## src/rtl/idss_column_feeder.sv

```systemverilog
`default_nettype none
// ============================================================================
//  Module      : idss_column_feeder
//  Description : Front end of the 4-CSS input data shift structure (IDSS).
//                For each image column it accepts one 3-pixel column word per
//                input channel (4 channels) over a valid/ready stream. It
//                presents each word on row_1..3 and selects the target CSS
//                with LE_select. After the fourth word it issues a single
//                shift strobe. Once KERNEL_SIZE shifts have happened, it
//                flags each complete 3x3x4 window to the MAC array with a
//                valid/ready handshake. One start pulse processes one
//                3-row stripe of FEATURE_MAP_WIDTH columns.
//  Revision    : 1.0 - initial release
// ----------------------------------------------------------------------------
//  Ports
//    clk        in   1        rising-edge clock
//    arst_n_in  in   1        asynchronous reset, active low
//    start      in   1        begin a stripe (accepted in IDLE only)
//    col_valid  in   1        column word valid
//    col_ready  out  1        feeder accepts a column word (LOAD only)
//    col_data   in   3*IODW   {row3,row2,row1}; channels 0..3 per column
//    row_1..3   out  IODW     pixels to the IDSS rows (registered)
//    LE_select  out  2        CSS being loaded (registered)
//    shift      out  1        one-cycle shift strobe to all CSS
//    win_valid  out  1        IDSS holds a complete window
//    win_ready  in   1        downstream takes the window
//    busy       out  1        stripe in progress
//    done       out  1        one-cycle pulse when the stripe finishes
// ============================================================================
module idss_column_feeder #(
    parameter int IO_DATA_WIDTH     = 16,
    parameter int FEATURE_MAP_WIDTH = 1024,
    parameter int KERNEL_SIZE       = 3
) (
    input  logic                       clk,
    input  logic                       arst_n_in,
    input  logic                       start,
    input  logic                       col_valid,
    output logic                       col_ready,
    input  logic [3*IO_DATA_WIDTH-1:0] col_data,
    output logic [IO_DATA_WIDTH-1:0]   row_1,
    output logic [IO_DATA_WIDTH-1:0]   row_2,
    output logic [IO_DATA_WIDTH-1:0]   row_3,
    output logic [1:0]                 LE_select,
    output logic                       shift,
    output logic                       win_valid,
    input  logic                       win_ready,
    output logic                       busy,
    output logic                       done
);

    // ------------------------------------------------------------------------
    // Constants
    // ------------------------------------------------------------------------
    localparam int CW = (FEATURE_MAP_WIDTH > 1) ? $clog2(FEATURE_MAP_WIDTH) : 1;
    localparam int SW = $clog2(KERNEL_SIZE + 1);

    localparam logic [CW-1:0] c_LAST_COL = CW'(FEATURE_MAP_WIDTH - 1);
    localparam logic [SW-1:0] c_KERNEL   = SW'(KERNEL_SIZE);
    localparam logic [1:0]    c_LAST_CSS = 2'd3;

    // A stripe narrower than the kernel would never produce a window, and
    // DRAIN would wait forever for a transfer that cannot come.
    generate
        if (FEATURE_MAP_WIDTH < KERNEL_SIZE) begin : g_width_check
            $error("idss_column_feeder: FEATURE_MAP_WIDTH must be >= KERNEL_SIZE");
        end
    endgenerate

    // ------------------------------------------------------------------------
    // State encoding
    // ------------------------------------------------------------------------
    typedef enum logic [2:0] {
        S_IDLE   = 3'd0,
        S_LOAD   = 3'd1,
        S_SETTLE = 3'd2,
        S_SHIFT  = 3'd3,
        S_DRAIN  = 3'd4
    } state_t;

    // ------------------------------------------------------------------------
    // Registers
    // ------------------------------------------------------------------------
    state_t                   state_q;
    logic [1:0]               css_cnt_q;
    logic [CW-1:0]            col_cnt_q;
    logic [SW-1:0]            shift_cnt_q;
    logic [IO_DATA_WIDTH-1:0] row1_q;
    logic [IO_DATA_WIDTH-1:0] row2_q;
    logic [IO_DATA_WIDTH-1:0] row3_q;
    logic [1:0]               le_sel_q;
    logic                     shift_q;
    logic                     col_ready_q;
    logic                     win_valid_q;
    logic                     busy_q;
    logic                     done_q;

    // ------------------------------------------------------------------------
    // Next-state helpers
    // ------------------------------------------------------------------------
    logic [CW-1:0] col_cnt_d;
    logic [SW-1:0] shift_cnt_d;
    logic          win_xfer;
    logic          col_hs;

    always_comb begin
        col_cnt_d   = col_cnt_q + CW'(1);
        // Saturate once the kernel is full; from then on every shift
        // produces a fresh window.
        shift_cnt_d = (shift_cnt_q >= c_KERNEL) ? shift_cnt_q
                                                : shift_cnt_q + SW'(1);
    end

    assign win_xfer = win_valid_q & win_ready;
    // col_ready_q is only ever high in LOAD, so this is also a LOAD qualifier.
    assign col_hs   = col_valid & col_ready_q;

    // ------------------------------------------------------------------------
    // Control FSM with registered outputs
    // ------------------------------------------------------------------------
    always_ff @(posedge clk or negedge arst_n_in) begin
        if (!arst_n_in) begin
            state_q     <= S_IDLE;
            css_cnt_q   <= 2'd0;
            col_cnt_q   <= '0;
            shift_cnt_q <= '0;
            row1_q      <= '0;
            row2_q      <= '0;
            row3_q      <= '0;
            le_sel_q    <= 2'd0;
            shift_q     <= 1'b0;
            col_ready_q <= 1'b0;
            win_valid_q <= 1'b0;
            busy_q      <= 1'b0;
            done_q      <= 1'b0;
        end else begin
            done_q <= 1'b0;

            // A transfer retires the window in any state. A set in SHIFT is
            // written later in this block and therefore takes priority.
            if (win_xfer) begin
                win_valid_q <= 1'b0;
            end

            case (state_q)
                S_IDLE: begin
                    if (start) begin
                        busy_q      <= 1'b1;
                        css_cnt_q   <= 2'd0;
                        col_cnt_q   <= '0;
                        shift_cnt_q <= '0;
                        col_ready_q <= 1'b1;
                        state_q     <= S_LOAD;
                    end
                end

                S_LOAD: begin
                    // The selected CSS captures row_* one edge after this
                    // handshake. Without a handshake, it keeps re-capturing
                    // the same word.
                    if (col_hs) begin
                        row1_q   <= col_data[IO_DATA_WIDTH-1:0];
                        row2_q   <= col_data[2*IO_DATA_WIDTH-1:IO_DATA_WIDTH];
                        row3_q   <= col_data[3*IO_DATA_WIDTH-1:2*IO_DATA_WIDTH];
                        le_sel_q <= css_cnt_q;
                        if (css_cnt_q == c_LAST_CSS) begin
                            col_ready_q <= 1'b0;
                            state_q     <= S_SETTLE;
                        end else begin
                            css_cnt_q <= css_cnt_q + 2'd1;
                        end
                    end
                end

                S_SETTLE: begin
                    // CSS3 captures its word during this cycle. Hold here
                    // while an unconsumed window is still in the IDSS; a
                    // shift now would destroy it.
                    if (!win_valid_q || win_ready) begin
                        shift_q <= 1'b1;
                        state_q <= S_SHIFT;
                    end
                end

                S_SHIFT: begin
                    shift_q     <= 1'b0;
                    col_cnt_q   <= col_cnt_d;
                    shift_cnt_q <= shift_cnt_d;
                    if (shift_cnt_d >= c_KERNEL) begin
                        win_valid_q <= 1'b1;
                    end
                    if (col_cnt_q == c_LAST_COL) begin
                        state_q <= S_DRAIN;
                    end else begin
                        css_cnt_q   <= 2'd0;
                        col_ready_q <= 1'b1;
                        state_q     <= S_LOAD;
                    end
                end

                S_DRAIN: begin
                    // The last shift always raises win_valid, because the
                    // stripe width is at least the kernel width.
                    if (win_xfer) begin
                        done_q  <= 1'b1;
                        busy_q  <= 1'b0;
                        state_q <= S_IDLE;
                    end
                end

                default: begin
                    shift_q     <= 1'b0;
                    col_ready_q <= 1'b0;
                    busy_q      <= 1'b0;
                    state_q     <= S_IDLE;
                end
            endcase
        end
    end

    // ------------------------------------------------------------------------
    // Outputs
    // ------------------------------------------------------------------------
    assign row_1     = row1_q;
    assign row_2     = row2_q;
    assign row_3     = row3_q;
    assign LE_select = le_sel_q;
    assign shift     = shift_q;
    assign col_ready = col_ready_q;
    assign win_valid = win_valid_q;
    assign busy      = busy_q;
    assign done      = done_q;

endmodule
`default_nettype wire

```

## config.mk

```make
export PLATFORM = ihp-sg13g2
export DESIGN_NAME = idss_column_feeder
export DESIGN_NICKNAME = d
export VERILOG_FILES = /design/src/rtl/idss_column_feeder.sv
export SDC_FILE = /design/constraint.sdc
export NUM_CORES = 1
export LEC_CHECK = 0
export ABC_CLOCK_PERIOD_IN_PS = 1300
export BUFFER_PORTS_ARGS = -buffer_cell sg13g2_buf_2
export CELL_PAD_IN_SITES_DETAIL_PLACEMENT = 1
export CELL_PAD_IN_SITES_GLOBAL_PLACEMENT = 2
export CORE_MARGIN = 24
export CORE_UTILIZATION = 35
export DETAILED_ROUTE_END_ITERATION = 10
export HOLD_SLACK_MARGIN = 0.15
export PLACE_DENSITY = 0.92
export REMOVE_ABC_BUFFERS = 1
export SETUP_SLACK_MARGIN = 0.15
export SYNTH_ARGS = -nofsm -noshare
export SYNTH_HDL_FRONTEND = slang
export SYNTH_SLANG_ARGS = --single-unit
```

## constraint.sdc

```tcl
create_clock -name clk -period 1.3 [get_ports clk]
set_input_delay 0.26 -clock clk [delete_from_list [all_inputs] [get_ports clk]]
set_output_delay 0.26 -clock clk [all_outputs]
set_load 0.01 [all_outputs]
```

==> flow_metrics.env, run 1 <==
export IMPL_nFillCells=998
export IMPL_worstReg2RegStart="state_q[0]"
export IMPL_power_mw=9.31
export IMPL_grt_pass1_wl_um=23300
export IMPL_die_w_um=176
export IMPL_core_area_um2=15900
export IMPL_nNetsFinal=515
export IMPL_areaGrowthSynthToFinish_pct=45.1
export IMPL_timing_fmax_mhz=879
export IMPL_drc=0
export IMPL_port_buffer_count=107
export IMPL_rows=33
export IMPL_die_area_um2=30800
export IMPL_start_util_pct=35.9
export IMPL_ys_types=28
export IMPL_critical_path_slowest_cell="dfrbpq_2"
export IMPL_drive_above_1_share_pct=32.1
export IMPL_max_stage_delay_ps=220
export IMPL_power_leakage_nw=502
export IMPL_synthSimpleGateAreaFrac_pct=11.6
export IMPL_setup_violations_final=0
export IMPL_track_usage_pct=6.93
export IMPL_cp_required_ps=1510
export IMPL_cp_num_buf_inv=3
export IMPL_antenna_found_initial=0
export IMPL_crit_top_cell="buf_2"
export IMPL_clockBufferDepth=2
export IMPL_finalCritPeriodShare_pct=87.5
export IMPL_synthesis_area_um2=5700
export IMPL_hold_slack_ps=176
export IMPL_drtIter0Drc=107
export IMPL_clkTransAtPathRegs_ps=30
export IMPL_ys_warnings_count=1
export IMPL_cp_start_kind="flop"
export IMPL_cts_root_buf="buf_4"
export IMPL_slew_headroom_pct=89.7
export IMPL_min_period_ps=1140
export IMPL_drt_wl_total_um=15900
export IMPL_power_density_nw_per_um2=1130
export IMPL_skew_ps=5.48
export IMPL_maxCapViolCount=0
export IMPL_dr_pass1_iters=4
export IMPL_finalNonFillerCells=468
export IMPL_ant_nets=0
export IMPL_finalWeightedCongestion=0.592
export IMPL_diodes=0
export IMPL_crit_family="buffers and inverters"
export IMPL_synth_compound_area_share_pct=5.67
export IMPL_pin_count=108
export IMPL_worst_r2r_cell_count=6
export IMPL_cts_buffers=17
export IMPL_grt_max_degree=17
export IMPL_rsz0062_at_grt="yes"
export IMPL_synth_top_flop_cell="dfrbpq_1"
export IMPL_yosysSeqAreaShare_pct=61.9
export IMPL_ys_ff_latch=72
export IMPL_violations="max-fanout violations"
export IMPL_dp_cells=381
export IMPL_path_class="reg -> reg"
export IMPL_rrSetupSlack_ps=160
export IMPL_crit_path_max_fanout=7
export IMPL_route_vias_total=2691
export IMPL_critPathArrivalTime_ps=1350
export IMPL_slew_viol_final=0
export IMPL_avgViaCountPerCell=5.75
export IMPL_drv_fanout=1
export IMPL_wl_per_cell_um=33.9
export IMPL_hpwlAfterDp_um=10700
export IMPL_outcome="finished with violations"
export IMPL_clock_latency_ps=330
export IMPL_avgSynthCellArea_um2=22.9
export IMPL_chipHeight_um=176
export IMPL_synth_comb_area_leader="multiplexers"
export IMPL_hold_class="in -> async"
export IMPL_syn_instance_count=249
export IMPL_synth_xor_area_share_pct=0.255
export IMPL_path_cells="nand3_1, buf_2, nor3_2, buf_8, buf_2, mux2_1"
export IMPL_overflow=0
export IMPL_r2r_end="row_1[13]"
export IMPL_synthMuxAreaShare_pct=16.2
export IMPL_end_kind="flop"
export IMPL_clkSinkCount=72
export IMPL_well_tap_count=0
export IMPL_grt_pass1_vias=2957
export IMPL_finalHoldViolCount=0
export IMPL_peakVddDrop_v=0.00913
export IMPL_worst_pin_slew_ps=257
export IMPL_htree_levels=4
export IMPL_cts_tree="done"
## cell families (layout without fill, tap and decap cells)
kind of cell | Yosys count | after routing
xor+xnor | 1 | 1
mux | 51 | 51
buf+inv | 22 | 241
simple gates | 69 | 69
compound gates | 34 | 34
flops | 72 | 72
## repair_timing
action,in CTS,in global routing
setup endpoints to repair,41,55
pin swaps,1,2
hold endpoints to repair,49,0
gates resized for setup,3,17
cloned,0,0
setup buffers,3,10
hold buffers,49,0
## sequential cells by signal, summed over array words and instances, names as in the netlist, 2 cells and up
| signal | count |
|---|---|
| row_1 | 16 |
| row_3 | 16 |
| LE_select | 2 |
| state_q | 3 |
| css_cnt_q | 2 |
| row_2 | 16 |
| col_cnt_q | 10 |
| shift_cnt_q | 2 |
## power breakdown
group / internal (mW) / switching (mW)
clock network: 0.945 / 0.651
logic: 1.63 / 1.30
registers: 4.36 / 0.428
total: 6.94 / 2.37
## metrics by stage
step | worst slack [ps] | TNS, ps | area (µm²) | utilization, %
after floorplan | -821 | -41830 | 5510 | -
final | 162 | 0 | 8270 | 52.1
after detailed placement | 37.2 | 0 | 6820 | 43.0
after global placement | 69.8 | 0 | 6820 | 43.0
after global routing | 84.2 | 0 | 8270 | 52.1
after CTS | 140 | 0 | 8090 | 51.0
## synth_stat cells, types with 2 or more instances
cell type	number	area [µm²]
buf_8	6	142
nand3b_1	3	38.1
a22oi_1	3	32.5
buf_2	2	18.1
buf_1	4	29.0
inv_1	10	54.4
or2_1	2	18.1
nand2b_1	6	54.4
and4_1	3	43.5
nor2b_1	2	18.1
nor2_1	10	72.6
or4_1	2	29.0
nand2_1	5	36.3
nor4_1	3	32.7
mux2_1	51	925
a21oi_1	13	118
nor3_1	10	90.7
nand3_1	12	109
dfrbpq_1	72	3530
o21ai_1	16	145
and2_1	5	45.4
nand4_1	3	32.7
## cell usage in the layout, fill, tap and decap left out, drive strengths merged
cell type	count
buf	174
dfrbpq	72
mux2	51
dlygate4sd3	49
inv	18
o21ai	16
a21oi	14
nand3	12
nor3	11
nor2	10
nand2b	6
nand2	5
and2	5
nand3b	3
nand4	3
and4	3
a22oi	3
nor4	3
nor2b	2
or4	2
or2	2
a21o	1
and3	1
or3	1
xor2	1
## cell type report
cell class | instances | area (µm²) | share of cell area, %
clock inverter | 8 | 43.5 | 0.527
clock buffer | 17 | 392 | 4.74
sequential | 72 | 3530 | 42.7
timing repair buffer | 206 | 2300 | 27.8
inverter | 10 | 54.4 | 0.658
multi-input combinational | 155 | 1950 | 23.6
## worst max-delay path by stage
stage / cells past startpoint / to / from
after floorplan: 3 / LE_select[0] / state_q[0]
after global placement: 6 / row_1[3] / col_valid
after detailed placement: 6 / row_2[7] / col_valid
after CTS: 5 / row_2[4] / col_ready
after global routing: 8 / state_q[1] / state_q[0]
final: 6 / row_1[13] / state_q[0]
## routing by layer
layer | GRT usage [%] | routed length [µm]
Metal5 | 0 | 0
Metal4 | 0.190 | 152
Metal3 | 10.5 | 6740
Metal2 | 17.9 | 8980
(Power assumes the default switching activity.)
==> run 2, diff against run 1 <==
CELL_PAD_IN_SITES_DETAIL_PLACEMENT = 2   (was 1)
SETUP_SLACK_MARGIN = default   (was 0.15)
==> flow_metrics.env, run 2 (synthesis results as in run 1) <==
export IMPL_path_class="reg -> reg"
export IMPL_clockBufferDepth=2
export IMPL_start_util_pct=35.9
export IMPL_finalCritPeriodShare_pct=93.8
export IMPL_outcome="finished with violations"
export IMPL_areaGrowthSynthToFinish_pct=41.9
export IMPL_track_usage_pct=7.89
export IMPL_avgViaCountPerCell=6.11
export IMPL_clock_latency_ps=330
export IMPL_die_area_um2=30800
export IMPL_drv_fanout=1
export IMPL_slew_viol_final=0
export IMPL_drt_wl_total_um=18100
export IMPL_cts_tree="done"
export IMPL_cp_start_kind="flop"
export IMPL_nFillCells=931
export IMPL_grt_max_degree=17
export IMPL_grt_pass1_wl_um=26000
export IMPL_end_kind="flop"
export IMPL_drive_above_1_share_pct=30.9
export IMPL_wl_per_cell_um=39.7
export IMPL_route_vias_total=2785
export IMPL_clkTransAtPathRegs_ps=30
export IMPL_most_common_layout_cells="buf_2 (113), dfrbpq_1 (72), mux2_1 (51), dlygate4sd3_1 (49), buf_1 (24)"
export IMPL_finalNonFillerCells=456
export IMPL_finalWeightedCongestion=0.592
export IMPL_slew_headroom_pct=90.4
export IMPL_antenna_found_initial=0
export IMPL_overflow=0
export IMPL_drc=0
export IMPL_ant_nets=0
export IMPL_critical_path_slowest_cell="dfrbpq_1"
export IMPL_well_tap_count=0
export IMPL_cp_required_ps=1510
export IMPL_worstReg2RegStart="state_q[0]"
export IMPL_worst_r2r_cell_count=5
export IMPL_min_period_ps=1220
export IMPL_dr_pass1_iters=4
export IMPL_worst_pin_slew_ps=241
export IMPL_skew_ps=5.36
export IMPL_nNetsFinal=503
export IMPL_peakVddDrop_v=0.0229
export IMPL_violations="max-fanout violations"
export IMPL_final_common_cell="buf_2"
export IMPL_r2r_end="row_3[6]"
export IMPL_finalHoldViolCount=0
export IMPL_path_cells="nand3_1, nor3_2, buf_4, buf_2, mux2_1"
export IMPL_utilization_pct=50.9
export IMPL_critPathArrivalTime_ps=1430
export IMPL_setup_violations_final=0
export IMPL_die_w_um=176
export IMPL_power_leakage_nw=550
export IMPL_pin_count=108
export IMPL_hpwlAfterDp_um=11800
export IMPL_grt_pass1_vias=3041
export IMPL_max_stage_delay_ps=250
export IMPL_crit_path_max_fanout=8
export IMPL_core_area_um2=15900
export IMPL_port_buffer_count=107
export IMPL_power_density_nw_per_um2=1150
export IMPL_cts_root_buf="buf_4"
export IMPL_cts_buffers=17
export IMPL_maxCapViolCount=0
export IMPL_hold_class="in -> async"
export IMPL_htree_levels=4
export IMPL_clkSinkCount=72
export IMPL_diodes=0
export IMPL_rrSetupSlack_ps=80
export IMPL_rows=33
export IMPL_chipHeight_um=176
export IMPL_timing_fmax_mhz=820
export IMPL_dp_cells=381
export IMPL_drtIter0Drc=129
==> run 2: cell type report <==
class / instances / area, µm² / share of cell area (%)
clock buffers: 17 / 392 / 4.85
clock inverters: 8 / 43.5 / 0.539
inverters: 10 / 54.4 / 0.673
multi-input cells: 155 / 1930 / 23.9
flip-flops and latches: 72 / 3530 / 43.6
repair buffers: 194 / 2130 / 26.4
==> run 2: repair_timing <==
action / CTS / global route
gates resized for setup: 0 / 4
setup buffers: 0 / 1
hold endpoints to repair: 50 / 0
setup endpoints to repair: 0 / 28
hold buffers: 49 / 0
==> run 2: metrics by stage <==
step / power, mW / setup TNS, ps / setup WS, ps / hold WS [ps] / cell area (µm²)
3_5_place_dp: 7.42 / 0 / 30.0 / 295 / 6820
3_3_place_gp: 7.26 / 0 / 69.8 / 293 / 6820
4_1_cts: 9.14 / 0 / 50.7 / 167 / 8050
5_1_grt: 9.71 / -37.4 / -11.9 / 171 / 8080
2_1_floorplan: 6.16 / -41830 / -821 / 287 / 5510
6_report: 9.26 / 0 / 80.0 / 190 / 8080
==> run 2: how the worst max path moves through the flow <==
stage	startpoint	slack [ps]	cells past startpoint	endpoint
global route	state_q[0]	-10	5	row_2[5]
CTS	state_q[0]	50	5	row_2[7]
finish	state_q[0]	80	5	row_3[6]
global placement	col_valid	70	6	row_1[3]
floorplan	state_q[0]	-820	3	LE_select[0]
detailed placement	col_valid	30	6	row_1[12]
==> run 2: per-layer routing <==
metal / GRT usage (%) / wire length [µm]
Metal2: 20.4 / 9780
Metal3: 11.8 / 7780
Metal4: 0.321 / 551
Metal5: 0 / 0
==> run 2: critical path, delay by kind of cell, from the launching register on <==
kind / cells / cell delay, ps
buffers and inverters: 2 / 340
flip-flops: 1 / 250
multiplexers: 1 / 200
AND/OR/NAND/NOR: 2 / 320
==> run 2: power by group <==
group / total (mW) / internal (mW) / switching (mW)
Sequential: 4.81 / 4.35 / 0.460
Combinational: 2.84 / 1.49 / 1.35
Clock: 1.61 / 0.946 / 0.666
Total: 9.26 / 6.79 / 2.47
